**src/rtl/sonic_v1_15_eth_10g_pause_req_gen_if.sv**
```systemverilog
// ---------------------------------------------------------------------------
// sonic_v1_15_eth_10g_pause_req_gen_if
//
// Pause-frame request channel between the pause request generator and the
// 10G TX pause-frame inserter / arbiter. Avalon-ST style valid/ready: a
// request is accepted on any cycle where tx_req_valid && tx_req_ready.
//
// Signals:
//   tx_req_valid    request valid (generator -> arbiter)
//   tx_req_ready    arbiter accepts request (arbiter -> generator)
//   tx_req_quanta   pause quanta to place in the frame
//   tx_req_is_xoff  1 = XOFF frame, 0 = XON frame (quanta 0)
//
// Modports:
//   master  the request generator
//   slave   the TX arbiter
// ---------------------------------------------------------------------------
interface sonic_v1_15_eth_10g_pause_req_gen_if #(
  parameter int QW = 16
);
  logic          tx_req_valid;
  logic          tx_req_ready;
  logic [QW-1:0] tx_req_quanta;
  logic          tx_req_is_xoff;

  modport master (
    output tx_req_valid,
    output tx_req_quanta,
    output tx_req_is_xoff,
    input  tx_req_ready
  );

  modport slave (
    input  tx_req_valid,
    input  tx_req_quanta,
    input  tx_req_is_xoff,
    output tx_req_ready
  );
endinterface

```
**src/rtl/sonic_v1_15_eth_10g_pause_req_gen.sv**
```systemverilog
// ---------------------------------------------------------------------------
// sonic_v1_15_eth_10g_pause_req_gen
//
// Turns the 2-bit pause-control level coming from the pause-generator timing
// adapter into discrete pause-frame requests for the 10G TX arbiter.
//   - XOFF desired (pause_ctrl[1]) while idle -> one XOFF request.
//   - While the peer is held off, the XOFF is re-sent every cfg_refresh
//     cycles as long as XOFF is still asked for.
//   - XON desired (2'b01) or block disabled while holding -> one XON request
//     with quanta 0.
//   - If the command goes quiet (2'b00) while holding, the block drops back
//     to idle at the next refresh expiry without sending XON; the peer's
//     pause quanta simply times out.
// Accepted XOFF/XON requests are counted in saturating statistics.
//
// Ports:
//   clk            clock
//   reset          synchronous, active-high reset
//   pause_ctrl     2'b1x XOFF, 2'b01 XON, 2'b00 no new command
//   cfg_enable     block enable
//   cfg_quanta     quanta placed in XOFF frames (captured per request)
//   cfg_refresh    XOFF refresh period in cycles, 0 = no refresh
//   tx_req         request channel (master side), see the interface file
//   xoff_active    peer currently held paused by this block
//   stat_xoff_cnt  accepted XOFF requests, saturating
//   stat_xon_cnt   accepted XON requests, saturating
// ---------------------------------------------------------------------------
module sonic_v1_15_eth_10g_pause_req_gen #(
  parameter int QW     = 16,
  parameter int STAT_W = 16
) (
  input  logic                 clk,
  input  logic                 reset,
  input  logic [1:0]           pause_ctrl,
  input  logic                 cfg_enable,
  input  logic [QW-1:0]        cfg_quanta,
  input  logic [QW-1:0]        cfg_refresh,
  sonic_v1_15_eth_10g_pause_req_gen_if.master tx_req,
  output logic                 xoff_active,
  output logic [STAT_W-1:0]    stat_xoff_cnt,
  output logic [STAT_W-1:0]    stat_xon_cnt
);

  typedef enum logic [1:0] {
    IDLE      = 2'd0,
    XOFF_REQ  = 2'd1,
    XOFF_HOLD = 2'd2,
    XON_REQ   = 2'd3
  } state_t;

  state_t        state;
  logic [QW-1:0] refresh_cnt;
  // Refresh enable is captured with the period at XOFF acceptance, so a
  // cfg_refresh change mid-period only affects the next period.
  logic          refresh_on;
  logic          handshake;
  logic          xon_wanted;
  logic          refresh_expired;

  assign handshake       = tx_req.tx_req_valid && tx_req.tx_req_ready;
  // XOFF wins over XON, so only the exact 2'b01 encoding asks for release.
  assign xon_wanted      = (pause_ctrl == 2'b01) || !cfg_enable;
  assign refresh_expired = refresh_on && (refresh_cnt <= QW'(1));

  function automatic logic [STAT_W-1:0] sat_inc(input logic [STAT_W-1:0] v);
    return (v == {STAT_W{1'b1}}) ? v : v + STAT_W'(1);
  endfunction

  // Request outputs are registered and only change on state entry or on
  // acceptance, which keeps valid/quanta/is_xoff stable under backpressure
  // whatever pause_ctrl, cfg_enable or cfg_quanta do in the meantime.
  //
  // Refresh timing: the counter is loaded with cfg_refresh-1 on the edge
  // that accepts the XOFF, then counts down once per XOFF_HOLD edge; the
  // edge that sees it at 1 re-raises valid, which lands exactly cfg_refresh
  // cycles after the accepting cycle.
  //
  // NOTE: the reset branch lives inside the clocked block, so it is sampled
  // on the clock edge only; every state register is cleared there and no
  // handshake side effect (stat increment) can happen on a reset cycle.
  always_ff @(posedge clk) begin
    if (reset) begin
      state                 <= IDLE;
      tx_req.tx_req_valid   <= 1'b0;
      tx_req.tx_req_quanta  <= '0;
      tx_req.tx_req_is_xoff <= 1'b0;
      xoff_active           <= 1'b0;
      refresh_cnt           <= '0;
      refresh_on            <= 1'b0;
      stat_xoff_cnt         <= '0;
      stat_xon_cnt          <= '0;
    end else begin
      // NOTE: non-blocking assignments throughout, so every branch below
      // reads the pre-edge values of state, counters and outputs.
      case (state)
        IDLE: begin
          // XON / no-command levels mean nothing while nothing is held.
          if (cfg_enable && pause_ctrl[1]) begin
            state                 <= XOFF_REQ;
            tx_req.tx_req_valid   <= 1'b1;
            tx_req.tx_req_is_xoff <= 1'b1;
            tx_req.tx_req_quanta  <= cfg_quanta;
          end
        end

        XOFF_REQ: begin
          if (handshake) begin
            state               <= XOFF_HOLD;
            tx_req.tx_req_valid <= 1'b0;
            xoff_active         <= 1'b1;
            stat_xoff_cnt       <= sat_inc(stat_xoff_cnt);
            refresh_on          <= (cfg_refresh != '0);
            refresh_cnt         <= (cfg_refresh != '0) ? cfg_refresh - QW'(1) : '0;
          end
        end

        XOFF_HOLD: begin
          if (xon_wanted) begin
            state                 <= XON_REQ;
            tx_req.tx_req_valid   <= 1'b1;
            tx_req.tx_req_is_xoff <= 1'b0;
            tx_req.tx_req_quanta  <= '0;
          end else if (refresh_expired) begin
            if (pause_ctrl[1]) begin
              // Still asked to hold: re-send XOFF with the current quanta.
              state                 <= XOFF_REQ;
              tx_req.tx_req_valid   <= 1'b1;
              tx_req.tx_req_is_xoff <= 1'b1;
              tx_req.tx_req_quanta  <= cfg_quanta;
            end else begin
              // Command went quiet: let the peer's quanta time out.
              state       <= IDLE;
              xoff_active <= 1'b0;
              refresh_on  <= 1'b0;
            end
          end else if (refresh_on) begin
            refresh_cnt <= refresh_cnt - QW'(1);
          end
        end

        XON_REQ: begin
          if (handshake) begin
            state               <= IDLE;
            tx_req.tx_req_valid <= 1'b0;
            xoff_active         <= 1'b0;
            refresh_on          <= 1'b0;
            stat_xon_cnt        <= sat_inc(stat_xon_cnt);
          end
        end

        default: begin
          state               <= IDLE;
          tx_req.tx_req_valid <= 1'b0;
          xoff_active         <= 1'b0;
        end
      endcase
    end
  end

endmodule

```
**src/flat_wrapper.sv**
```systemverilog
// flat-port wrapper written by rule: the top's interface ports become plain ports
module sonic_v1_15_eth_10g_pause_req_gen_flat 
#(
  parameter int QW     = 16,
  parameter int STAT_W = 16
)
  (clk, reset, pause_ctrl, cfg_enable, cfg_quanta, cfg_refresh, xoff_active, stat_xoff_cnt, stat_xon_cnt, tx_req_tx_req_valid, tx_req_tx_req_quanta, tx_req_tx_req_is_xoff, tx_req_tx_req_ready);
  sonic_v1_15_eth_10g_pause_req_gen_if #(.QW(QW)) tx_req_i ();
  input  logic clk;
  input  logic reset;
  input  logic [1:0] pause_ctrl;
  input  logic cfg_enable;
  input  logic [QW-1:0] cfg_quanta;
  input  logic [QW-1:0] cfg_refresh;
  output logic xoff_active;
  output logic [STAT_W-1:0] stat_xoff_cnt;
  output logic [STAT_W-1:0] stat_xon_cnt;
  output wire logic [$bits(tx_req_i.tx_req_valid)-1:0] tx_req_tx_req_valid;
  output wire logic [$bits(tx_req_i.tx_req_quanta)-1:0] tx_req_tx_req_quanta;
  output wire logic [$bits(tx_req_i.tx_req_is_xoff)-1:0] tx_req_tx_req_is_xoff;
  input wire logic [$bits(tx_req_i.tx_req_ready)-1:0] tx_req_tx_req_ready;
  assign tx_req_tx_req_valid = tx_req_i.tx_req_valid;
  assign tx_req_tx_req_quanta = tx_req_i.tx_req_quanta;
  assign tx_req_tx_req_is_xoff = tx_req_i.tx_req_is_xoff;
  assign tx_req_i.tx_req_ready = tx_req_tx_req_ready;
  sonic_v1_15_eth_10g_pause_req_gen #(.QW(QW), .STAT_W(STAT_W)) u_core (.clk(clk), .reset(reset), .pause_ctrl(pause_ctrl), .cfg_enable(cfg_enable), .cfg_quanta(cfg_quanta), .cfg_refresh(cfg_refresh), .tx_req(tx_req_i), .xoff_active(xoff_active), .stat_xoff_cnt(stat_xoff_cnt), .stat_xon_cnt(stat_xon_cnt));
endmodule
```
**config.mk**
```make
export PLATFORM = ihp-sg13g2
export DESIGN_NAME = sonic_v1_15_eth_10g_pause_req_gen_flat
export DESIGN_NICKNAME = d
export VERILOG_FILES = /design/src/rtl/sonic_v1_15_eth_10g_pause_req_gen_if.sv /design/src/rtl/sonic_v1_15_eth_10g_pause_req_gen.sv /design/src/flat_wrapper.sv
export SDC_FILE = /design/constraint.sdc
export NUM_CORES = 1
export LEC_CHECK = 0
export BUFFER_PORTS_ARGS = -buffer_cell sg13g2_buf_2
export CORE_ASPECT_RATIO = 0.8
export CORE_MARGIN = 20
export CORE_UTILIZATION = 51
export CTS_BUF_LIST = sg13g2_buf_4 sg13g2_buf_8 sg13g2_buf_16
export DETAILED_ROUTE_END_ITERATION = 8
export PLACE_DENSITY_LB_ADDON = 0.25
export RECOVER_POWER = 50
export SLEW_MARGIN = 15
export SYNTH_ARGS = -nofsm -noshare
export SYNTH_HDL_FRONTEND = slang
export SYNTH_SLANG_ARGS = --single-unit
```
**constraint.sdc**
```tcl
create_clock -name clk -period 1.2 [get_ports clk]
set_input_delay 0.24 -clock clk [delete_from_list [all_inputs] [get_ports clk]]
set_output_delay 0.24 -clock clk [all_outputs]
set_load 0.005 [all_outputs]
```
==> flow_metrics.env, run 1 <==
export IMPL_fill_cells=606
export IMPL_htreeDepth=4
export IMPL_dieArea_sq_um=26040
export IMPL_max_clock_path_buffers=2
export IMPL_path_cells="nor4_2, and2_2, and3_2, a21oi_2, or3_1, buf_4, mux2_1"
export IMPL_peakVddDrop_mv=7.834
export IMPL_min_from="cfg_quanta[12]"
export IMPL_clock_latency_ns=0.46
export IMPL_layout_commonest_cell="buf_1"
export IMPL_grt_max_degree=17
export IMPL_period_share_pct=108.5
export IMPL_design_area_sq_um=10510
export IMPL_violations="fanout limit, setup timing"
export IMPL_rsz0062_at_grt="true"
export IMPL_syn_area_per_cell_sq_um=16.03
export IMPL_yosysUniqueCellTypes=36
export IMPL_powerDensity_nw_per_um2=622.2
export IMPL_finClkSkew_ns=0.006463
export IMPL_ys_seq_area_share_pct=45.80
export IMPL_root_buffer="buf_4"
export IMPL_mostFrequentLayoutCells="149 x buf_1, 74 x buf_2, 70 x tiehi"
export IMPL_cts_tree="built"
export IMPL_drcViolationCount=0
export IMPL_grt_pass1_vias=4170
export IMPL_core_area_sq_um=13770
export IMPL_start_util_pct=54.40
export IMPL_path_buf_inv=1
export IMPL_drt_wl_total_um=16210
export IMPL_grt_use_total_pct=8.479
export IMPL_hp_class="in -> reg"
export IMPL_dp_cells=725
export IMPL_critPathRequiredTime_ns=1.54
export IMPL_drv_fanout=1
export IMPL_top_level_ports=89
export IMPL_ys_seq_elements=70
export IMPL_ant_nets=0
export IMPL_dpl_instance_area_sq_um=9536
export IMPL_drive_above_1_share_pct=17.94
export IMPL_avgRoutedWirePerCell_um=20.91
export IMPL_grt_pass1_wl_um=25510
export IMPL_slowest_stage="nor4_2"
export IMPL_p_leak_uw=0.2756
export IMPL_dpl_hpwl_um=12690
export IMPL_outcome="finished, violations left"
export IMPL_r2r_end="u_core.tx_req.tx_req_quanta[0]"
export IMPL_viasPerCell=5.404
export IMPL_r2r_slack_ns=-0.10
export IMPL_clkTransAtPathRegs_ns=0.04
export IMPL_period_needed_ns=1.302
export IMPL_die_w_um=175.5
export IMPL_cp_top_family="simple AND/OR/NAND/NOR gates"
export IMPL_worst_setup_path_type="reg -> reg"
export IMPL_firstDrtPassIters=4
export IMPL_synth_warnings=1
export IMPL_port_buffers=88
export IMPL_cts_hold_buf=0
export IMPL_antenna_found_initial=0
export IMPL_crit_arrival_ns=1.64
export IMPL_nets=800
export IMPL_cts_buffers=17
export IMPL_syn_to_final_growth_pct=40.30
export IMPL_syn_inst=467
export IMPL_cap_violations=0
export IMPL_placementRows=27
export IMPL_whs_endpoint="u_core.tx_req.tx_req_quanta[12]"
export IMPL_worstMarginPinSlew_ns=0.3280
export IMPL_fmax_mhz=767.8
export IMPL_hold_depth=3
export IMPL_path_max_fanout=7
export IMPL_reg2reg_depth=7
export IMPL_max_stage_delay_ns=0.20
export IMPL_synthFlopType="dfrbpq_1"
export IMPL_multi_input_area_sq_um=3736
export IMPL_fin_hold_ws_ns=0.03445
export IMPL_worst_slack_ns=-0.1024
export IMPL_die_h_um=148.4
export IMPL_setup_viol=37
export IMPL_seqCellArea_sq_um=3444
export IMPL_slew_viol_final=0
export IMPL_place_ws_ns=-0.2076
export IMPL_clock_sinks=70
export IMPL_stdcell_count=775
export IMPL_relSlewSlack_pct=86.92
export IMPL_dr_total_vias=4188
export IMPL_r2r_start="u_core.refresh_cnt[9]"
export IMPL_hold_violations=0
export IMPL_syn_area_sq_um=7488
export IMPL_critPathCaptureType="flop"
export IMPL_drt_iter0_markers=284
export IMPL_taps=0
export IMPL_grt_overflow_total=0
export IMPL_place_congestion=0.5468
export IMPL_critPathLaunchType="flop"
export IMPL_antenna_cells=0
## state kept, by name, indices dropped and copies added (netlist names)
name	count
u_core.stat_xoff_cnt	16
u_core.tx_req.tx_req_valid	1
u_core.tx_req.tx_req_quanta	16
u_core.state	2
u_core.stat_xon_cnt	16
u_core.xoff_active	1
u_core.refresh_cnt	16
u_core.tx_req.tx_req_is_xoff	1
u_core.refresh_on	1
## power by group
part | total [uW] | switching [uW] | internal [uW]
Clock | 2910 | 840 | 2070
Sequential | 3230 | 18.3 | 3220
Combinational | 389 | 202 | 187
Total | 6540 | 1060 | 5480
## worst max-delay path by stage
stage / cells past startpoint / startpoint / slack [ns] / to
4_1_cts: 7 / u_core.refresh_cnt[9] / -0.12 / u_core.tx_req.tx_req_quanta[0]
2_1_floorplan: 7 / u_core.stat_xon_cnt[0] / -0.1 / u_core.stat_xon_cnt[12]
3_3_place_gp: 9 / cfg_refresh[8] / -0.14 / u_core.refresh_cnt[7]
5_1_grt: 7 / u_core.refresh_cnt[8] / -0.17 / u_core.tx_req.tx_req_quanta[0]
3_5_place_dp: 9 / cfg_refresh[8] / -0.21 / u_core.refresh_cnt[7]
6_report: 7 / u_core.refresh_cnt[9] / -0.10 / u_core.tx_req.tx_req_quanta[0]
## worst register-to-register path: stages, from the launching register on
cell and delay, ns:
dfrbpq_2 0.19, nor4_2 0.20, and2_2 0.16, and3_2 0.14, a21oi_2 0.05, or3_1 0.17, buf_4 0.12, mux2_1 0.14
## metrics by stage
stage / power, uW / TNS, ns / utilization, %
2_1_floorplan: 3500 / -0.8998 / -
3_3_place_gp: 3638 / -3.162 / 69.28
3_5_place_dp: 3652 / -4.173 / 69.28
4_1_cts: 6587 / -2.558 / 75.59
5_1_grt: 6734 / -5.488 / 76.31
6_report: 6536 / -2.476 / 76.31
## cell usage after synthesis, types with 4 or more instances
master    number  area, sq um
nand3_1       21        190.5
nor2_1        58        420.9
buf_8          4        94.35
mux2_1        18        326.6
xnor2_1       10        145.2
nor4_2         7        152.4
a21oi_1       36        326.6
nor3_1        23        208.7
buf_2          5        45.36
and4_1         4        58.06
buf_1         13        94.35
nand4_1       15        163.3
nand2_1       28        203.2
nor4_1         4        43.55
or2_1          4        36.29
nand2b_1       4        36.29
a221oi_1       4        58.06
o21ai_1       37        335.7
nor2b_1       21        190.5
xor2_1        20        290.3
inv_1         11        59.88
dfrbpq_1      70         3429
and2_1        26        235.9
## area by class of cell
| class | count | area share (%) |
|---|---|---|
| clock inverter | 15 | 0.7772 |
| inverter | 11 | 0.5872 |
| clock buffer | 17 | 7.047 |
| multi-input combinational | 359 | 35.56 |
| tie | 70 | 4.836 |
| sequential | 70 | 32.78 |
| timing repair buffer | 233 | 18.41 |
## cells by family (layout without fill, tap and decap cells)
logic type	count (synthesis)	after routing	share of synthesized area [%]
mux	18	18	4.362
compound gates	84	84	10.78
xor+xnor	30	30	5.815
buf+inv	37	276	5.113
simple gates	227	227	28.04
flops	70	70	45.80
other cells	1	70	0.09692
## per-layer routing
| layer | global-route usage, % | wire, um | vias to the layer above |
|---|---|---|---|
| Metal2 | 21.87 | 8631 | 1853 |
| Metal5 | 0 | 22 | - |
| Metal4 | 0 | 525 | 2 |
| Metal3 | 13.16 | 7028 | 122 |
| Metal1 | - | - | 2211 |
## what timing repair did
item	in CTS	in global routing
resized for setup	5	20
endpoints found under the setup margin	38	64
pin swaps	6	13
setup buffers	5	13
Power figures use the tool's default switching activity.
==> run 2, diff against run 1 <==
--- a/config.mk
+++ b/config.mk
@@ -6,14 +6,17 @@
 export NUM_CORES = 1
 export LEC_CHECK = 0
 export BUFFER_PORTS_ARGS = -buffer_cell sg13g2_buf_2
+export CAP_MARGIN = 20
+export CELL_PAD_IN_SITES_DETAIL_PLACEMENT = 0
+export CELL_PAD_IN_SITES_GLOBAL_PLACEMENT = 1
 export CORE_ASPECT_RATIO = 0.8
 export CORE_MARGIN = 20
-export CORE_UTILIZATION = 51
+export CORE_UTILIZATION = 40
 export CTS_BUF_LIST = sg13g2_buf_4 sg13g2_buf_8 sg13g2_buf_16
 export DETAILED_ROUTE_END_ITERATION = 8
 export PLACE_DENSITY_LB_ADDON = 0.25
 export RECOVER_POWER = 50
-export SLEW_MARGIN = 15
+export SLEW_MARGIN = 0
 export SYNTH_ARGS = -nofsm -noshare
 export SYNTH_HDL_FRONTEND = slang
 export SYNTH_SLANG_ARGS = --single-unit
==> run 2 against run 1 <==
  * The flow still finishes with violations (fanout limit, setup timing)
  * Utilization down 17 points
  * Non-clock buffer count up 10
  * Via count down 4.2%
  * Sequential power about the same
  * Critical endpoint unchanged
  * Critical path type unchanged
  * Die area up 20%
  * Highest routed layer is now Metal4
  * Register-to-register slack better by 0.02 ns
  * Largest power group unchanged
  * Total power down 0.14%
==> flow_metrics.env, run 2 (synthesized netlist as in run 1, its figures left out) <==
export IMPL_swShare_pct=16.55
export IMPL_clock_sinks=70
export IMPL_die_w_um=193.0
export IMPL_min_from="cfg_quanta[15]"
export IMPL_dpl_instance_area_sq_um=9595
export IMPL_powerDensity_nw_per_um2=611.4
export IMPL_slew_viol_final=0
export IMPL_outcome="finished, violations left"
export IMPL_period_share_pct=106.9
export IMPL_root_buffer="buf_8"
export IMPL_finClkSkew_ns=0.006891
export IMPL_top_level_ports=89
export IMPL_design_area_sq_um=10680
export IMPL_grt_pass1_vias=4213
export IMPL_clkTransAtPathRegs_ns=0.03
export IMPL_antenna_found_initial=0
export IMPL_mostFrequentLayoutCells="147 x buf_1, 78 x buf_2, 70 x tiehi"
export IMPL_max_clock_path_buffers=2
export IMPL_rsz0062_at_grt="true"
export IMPL_die_h_um=162.4
export IMPL_place_ws_ns=-0.1616
export IMPL_drt_iter0_markers=157
export IMPL_whs_endpoint="u_core.tx_req.tx_req_quanta[15]"
export IMPL_p_leak_uw=0.5101
export IMPL_hp_class="in -> reg"
export IMPL_power_frac_clock_pct=44.2
export IMPL_cap_violations=0
export IMPL_pwr_share_comb_pct=6.1
export IMPL_hold_violations=0
export IMPL_total_power_uw=6527
export IMPL_final_setup_tns_ns=-2.002
export IMPL_port_buffers=88
export IMPL_avgRoutedWirePerCell_um=21.25
export IMPL_drcViolationCount=0
export IMPL_violations="fanout limit, setup timing"
export IMPL_wl_metal2_um=8858
export IMPL_drive_above_1_share_pct=19.36
export IMPL_cts_tree="built"
export IMPL_r2r_start="u_core.refresh_cnt[9]"
export IMPL_start_util_pct=41.86
export IMPL_nets=810
export IMPL_taps=0
export IMPL_peakVddDrop_mv=9.363
export IMPL_drv_fanout=1
export IMPL_core_area_sq_um=17890
export IMPL_path_max_fanout=8
export IMPL_seqPwrFrac_pct=49.7
export IMPL_dpl_hpwl_um=13210
export IMPL_viasPerCell=5.110
export IMPL_worst_slack_ns=-0.08335
export IMPL_setup_viol=33
export IMPL_grt_overflow_total=0
export IMPL_clock_latency_ns=0.30
export IMPL_worst_setup_path_type="reg -> reg"
export IMPL_crit_arrival_ns=1.46
export IMPL_grt_max_degree=17
export IMPL_metal4WireLength_um=207
export IMPL_place_congestion=0.5310
export IMPL_hold_depth=3
export IMPL_drt_wl_total_um=16680
export IMPL_reg2reg_depth=7
export IMPL_period_needed_ns=1.283
export IMPL_antenna_cells=0
export IMPL_finish_utilization_pct=59.69
export IMPL_ant_nets=0
export IMPL_fill_cells=997
export IMPL_worstMarginPinSlew_ns=0.2309
export IMPL_p_sw_uw=1080
export IMPL_p_int_uw=5447
export IMPL_htreeDepth=4
export IMPL_layout_commonest_cell="buf_1"
export IMPL_metal3_length_um=7618
export IMPL_syn_to_final_growth_pct=42.57
export IMPL_cts_buffers=17
export IMPL_r2r_end="u_core.tx_req.tx_req_quanta[0]"
export IMPL_r2r_slack_ns=-0.08
export IMPL_dr_total_vias=4011
export IMPL_grt_use_total_pct=7.367
export IMPL_firstDrtPassIters=4
export IMPL_placementRows=31
export IMPL_critPathLaunchType="flop"
export IMPL_critPathCaptureType="flop"
export IMPL_dieArea_sq_um=31330
export IMPL_grt_pass1_wl_um=26350
export IMPL_critPathRequiredTime_ns=1.38
export IMPL_relSlewSlack_pct=90.79
export IMPL_fmax_mhz=779.2
run 2: final cells by class:
type,count,area (sq um),share of cell area (%)
clock buffers,17,749.3,7.019
repair buffers,243,2090,19.58
flip-flops and latches,70,3446,32.27
clock inverters,15,81.65,0.7648
multi-input cells,359,3736,34.99
inverters,11,65.32,0.6118
tie cells,70,508.0,4.759
run 2: power by group through the flow:
stage,Combinational [uW],Sequential (uW),Clock (uW)
after floorplan,235,3270,0
after global placement,386,3270,0
after detailed placement,392,3270,0
after CTS,399,3240,2940
after global routing,439,3240,3040
final,398,3240,2890
run 2: what timing repair did:
action,4_1_cts,5_1_grt
endpoints found under the hold margin,0,0
hold buffers,0,0
setup buffers,9,15
endpoints found under the setup margin,39,65
gates resized for setup,5,18
pin swaps,10,29
run 2: worst max-delay path, cell delays in order, from the launching register on:
cell and delay, ns:
dfrbpq_2 0.18, nor4_2 0.20, and2_1 0.14, and3_2 0.15, a21oi_2 0.05, or3_1 0.16, buf_4 0.12, mux2_1 0.14
run 2: metrics by stage:
stage / std cells / hold WS (ns)
CTS: 770 / 0.1801
detailed placement: 729 / 0.3021
finish: 785 / 0.1971
global route: 785 / 0.1741
global placement: 729 / 0.3033
floorplan: 536 / 0.2823
run 2: worst max path at each step:
stage                                 startpoint                             end  slack (ns)  depth (start not counted)
after floorplan           u_core.stat_xon_cnt[0]         u_core.stat_xon_cnt[12]        -0.1                          7
after global placement            cfg_refresh[1]          u_core.refresh_cnt[10]       -0.15                          9
after detailed placement          cfg_refresh[8]          u_core.refresh_cnt[15]       -0.16                          9
after CTS                  u_core.refresh_cnt[8]  u_core.tx_req.tx_req_quanta[0]       -0.11                          7
after global routing       u_core.refresh_cnt[9]  u_core.tx_req.tx_req_quanta[0]       -0.15                          7
final                      u_core.refresh_cnt[9]  u_core.tx_req.tx_req_quanta[0]       -0.08                          7
run 2: routing by layer:
metal	GRT usage, %	share of wire [%]
Metal5	0	0
Metal4	0	1.2
Metal3	11.99	46
Metal2	18.13	53
==> run 3, diff against run 2 <==
--- a/config.mk
+++ b/config.mk
@@ -15,7 +15,7 @@
 export CTS_BUF_LIST = sg13g2_buf_4 sg13g2_buf_8 sg13g2_buf_16
 export DETAILED_ROUTE_END_ITERATION = 8
 export PLACE_DENSITY_LB_ADDON = 0.25
-export RECOVER_POWER = 50
+export RECOVER_POWER = 25
 export SLEW_MARGIN = 0
 export SYNTH_ARGS = -nofsm -noshare
 export SYNTH_HDL_FRONTEND = slang
==> run 3 against run 2 <==
  * The flow still finishes with violations (fanout limit, setup timing)
  * Total power hardly changed
  * Critical path depth stayed put
  * Utilization is 0.16 points higher
  * Final area is 0.27% higher
  * Via count hardly changed
  * Sequential share of layout area is 0.088 points lower
  * Sequential power hardly changed
  * Die area stayed put
  * Cell count stayed put
  * Largest cell class unchanged
  * Highest routed layer is now Metal5
==> flow_metrics.env, run 3 (synthesized netlist as in run 1, its figures left out) <==
export IMPL_outcome="finished, violations left"
export IMPL_violations="fanout limit, setup timing"
export IMPL_drv_fanout=1
export IMPL_drt_wl_total_um=16690
export IMPL_firstDrtPassIters=4
export IMPL_syn_to_final_growth_pct=42.96
export IMPL_worstMarginPinSlew_ns=0.2313
export IMPL_antenna_cells=0
export IMPL_drcViolationCount=0
export IMPL_cp_top_family="simple AND/OR/NAND/NOR gates"
export IMPL_grt_pass1_vias=4213
export IMPL_worst_slack_ns=-0.08218
export IMPL_period_share_pct=106.8
export IMPL_crit_path_end="u_core.tx_req.tx_req_quanta[0]"
export IMPL_r2r_end="u_core.tx_req.tx_req_quanta[0]"
export IMPL_cts_buffers=17
export IMPL_ant_nets=0
export IMPL_dpl_instance_area_sq_um=9595
export IMPL_nets=810
export IMPL_p_leak_uw=0.5111
export IMPL_peakVddDrop_mv=9.374
export IMPL_cts_hold_buf=0
export IMPL_drt_iter0_markers=157
export IMPL_slowest_stage="nor4_2"
export IMPL_dpl_hpwl_um=13210
export IMPL_startpoint="u_core.refresh_cnt[9]"
export IMPL_grt_pass1_wl_um=26350
export IMPL_metal4WireLength_um=147
export IMPL_wl_metal2_um=8932
export IMPL_worst_path_stages=7
export IMPL_mostFrequentLayoutCells="131 x buf_1, 94 x buf_2, 70 x tiehi"
export IMPL_fin_hold_ws_ns=0.1964
export IMPL_fmax_mhz=779.9
export IMPL_path_cells="nor4_2, and2_1, and3_2, a21oi_2, or3_1, buf_4, mux2_1"
export IMPL_place_congestion=0.5310
export IMPL_critPathLaunchType="flop"
export IMPL_period_needed_ns=1.282
export IMPL_path_max_fanout=8
export IMPL_r2r_start="u_core.refresh_cnt[9]"
export IMPL_grt_use_total_pct=7.367
export IMPL_core_area_sq_um=17890
export IMPL_cap_violations=0
export IMPL_port_buffers=88
export IMPL_critPathRequiredTime_ns=1.38
export IMPL_path_buf_inv=1
export IMPL_max_clock_path_buffers=2
export IMPL_place_ws_ns=-0.1616
export IMPL_placementRows=31
export IMPL_p_int_uw=5448
export IMPL_crit_arrival_ns=1.46
export IMPL_dieArea_sq_um=31330
export IMPL_clock_sinks=70
export IMPL_hold_violations=0
export IMPL_metal3_length_um=7595
export IMPL_clock_latency_ns=0.30
export IMPL_htreeDepth=4
export IMPL_power_frac_clock_pct=44.2
export IMPL_rsz0062_at_grt="true"
export IMPL_max_stage_delay_ns=0.20
export IMPL_avgRoutedWirePerCell_um=21.26
export IMPL_seqPwrFrac_pct=49.6
export IMPL_layout_commonest_cell="buf_1"
export IMPL_die_w_um=193.0
export IMPL_relSlewSlack_pct=90.78
export IMPL_top_level_ports=89
export IMPL_viasPerCell=5.107
export IMPL_finish_utilization_pct=59.85
export IMPL_pwr_share_comb_pct=6.1
export IMPL_antenna_found_initial=0
export IMPL_total_power_uw=6528
export IMPL_slew_viol_final=0
export IMPL_hp_class="in -> reg"
export IMPL_grt_overflow_total=0
export IMPL_p_sw_uw=1080
export IMPL_die_h_um=162.4
export IMPL_drive_above_1_share_pct=21.40
export IMPL_finClkSkew_ns=0.007661
export IMPL_swShare_pct=16.54
export IMPL_root_buffer="buf_8"
export IMPL_design_area_sq_um=10710
export IMPL_cts_tree="built"
export IMPL_reg2reg_depth=7
export IMPL_r2r_slack_ns=-0.08
export IMPL_taps=0
export IMPL_start_util_pct=41.86
export IMPL_worst_setup_path_type="reg -> reg"
export IMPL_clkTransAtPathRegs_ns=0.03
export IMPL_powerDensity_nw_per_um2=609.8
export IMPL_grt_max_degree=17
export IMPL_dr_total_vias=4009
export IMPL_setup_viol=33
export IMPL_critPathCaptureType="flop"
[run 3: cell count changes in the layout (fill, tap and decap cells not counted)]
cell   delta
buf_1    -16
buf_2    +16
[run 3: final cells by class]
| cell class | count | area (sq um) |
|---|---|---|
| Clock inverter | 15 | 81.65 |
| Tie cell | 70 | 508.0 |
| Fill cell | 991 | 7181 |
| Sequential cell | 70 | 3446 |
| Multi-Input combinational cell | 359 | 3736 |
| Clock buffer | 17 | 749.3 |
| Inverter | 11 | 65.32 |
| Timing Repair Buffer | 243 | 2119 |
[run 3: worst min-delay path by stage]
stage,start,endpoint,depth (start not counted)
final,cfg_quanta[15],u_core.tx_req.tx_req_quanta[15],3
after global routing,cfg_quanta[15],u_core.tx_req.tx_req_quanta[15],3
after CTS,cfg_quanta[15],u_core.tx_req.tx_req_quanta[15],3
after detailed placement,u_core.xoff_active,u_core.xoff_active,2
after global placement,u_core.stat_xon_cnt[9],u_core.stat_xon_cnt[9],2
after floorplan,u_core.stat_xon_cnt[9],u_core.stat_xon_cnt[9],2
[run 3: worst min-delay path: cells and delay by family]
| kind | cells | cell delay, ns |
|---|---|---|
| mux | 1 | 0.10 |
| buf+inv | 1 | 0.06 |
| simple gates | 1 | 0.06 |
[run 3: timing repair]
item | CTS | global route
pin swaps | 10 | 29
resized for setup | 5 | 18
setup endpoints to repair | 39 | 65
setup buffers | 9 | 15
hold endpoints to repair | 0 | 0
[run 3: stage by stage]
step / TNS, ns / std cells
floorplan: -0.8998 / 536
global placement: -3.231 / 729
detailed placement: -3.458 / 729
CTS: -2.709 / 770
global route: -4.636 / 785
finish: -1.954 / 785
[run 3: power groups by stage]
| stage | combinational [uW] | clock (uW) | sequential [uW] |
|---|---|---|---|
| 3_5_place_dp | 392 | 0 | 3270 |
| 4_1_cts | 399 | 2940 | 3240 |
| 6_report | 399 | 2890 | 3240 |
| 5_1_grt | 440 | 3040 | 3240 |
| 2_1_floorplan | 235 | 0 | 3270 |
| 3_3_place_gp | 386 | 0 | 3270 |
[run 3: routing by layer]
layer	vias up	GRT usage (%)	part of all wire [%]
Metal5	-	0	0.060
Metal4	2	0	0.88
Metal3	39	11.99	46
Metal2	1734	18.13	54
Metal1	2234	-	-
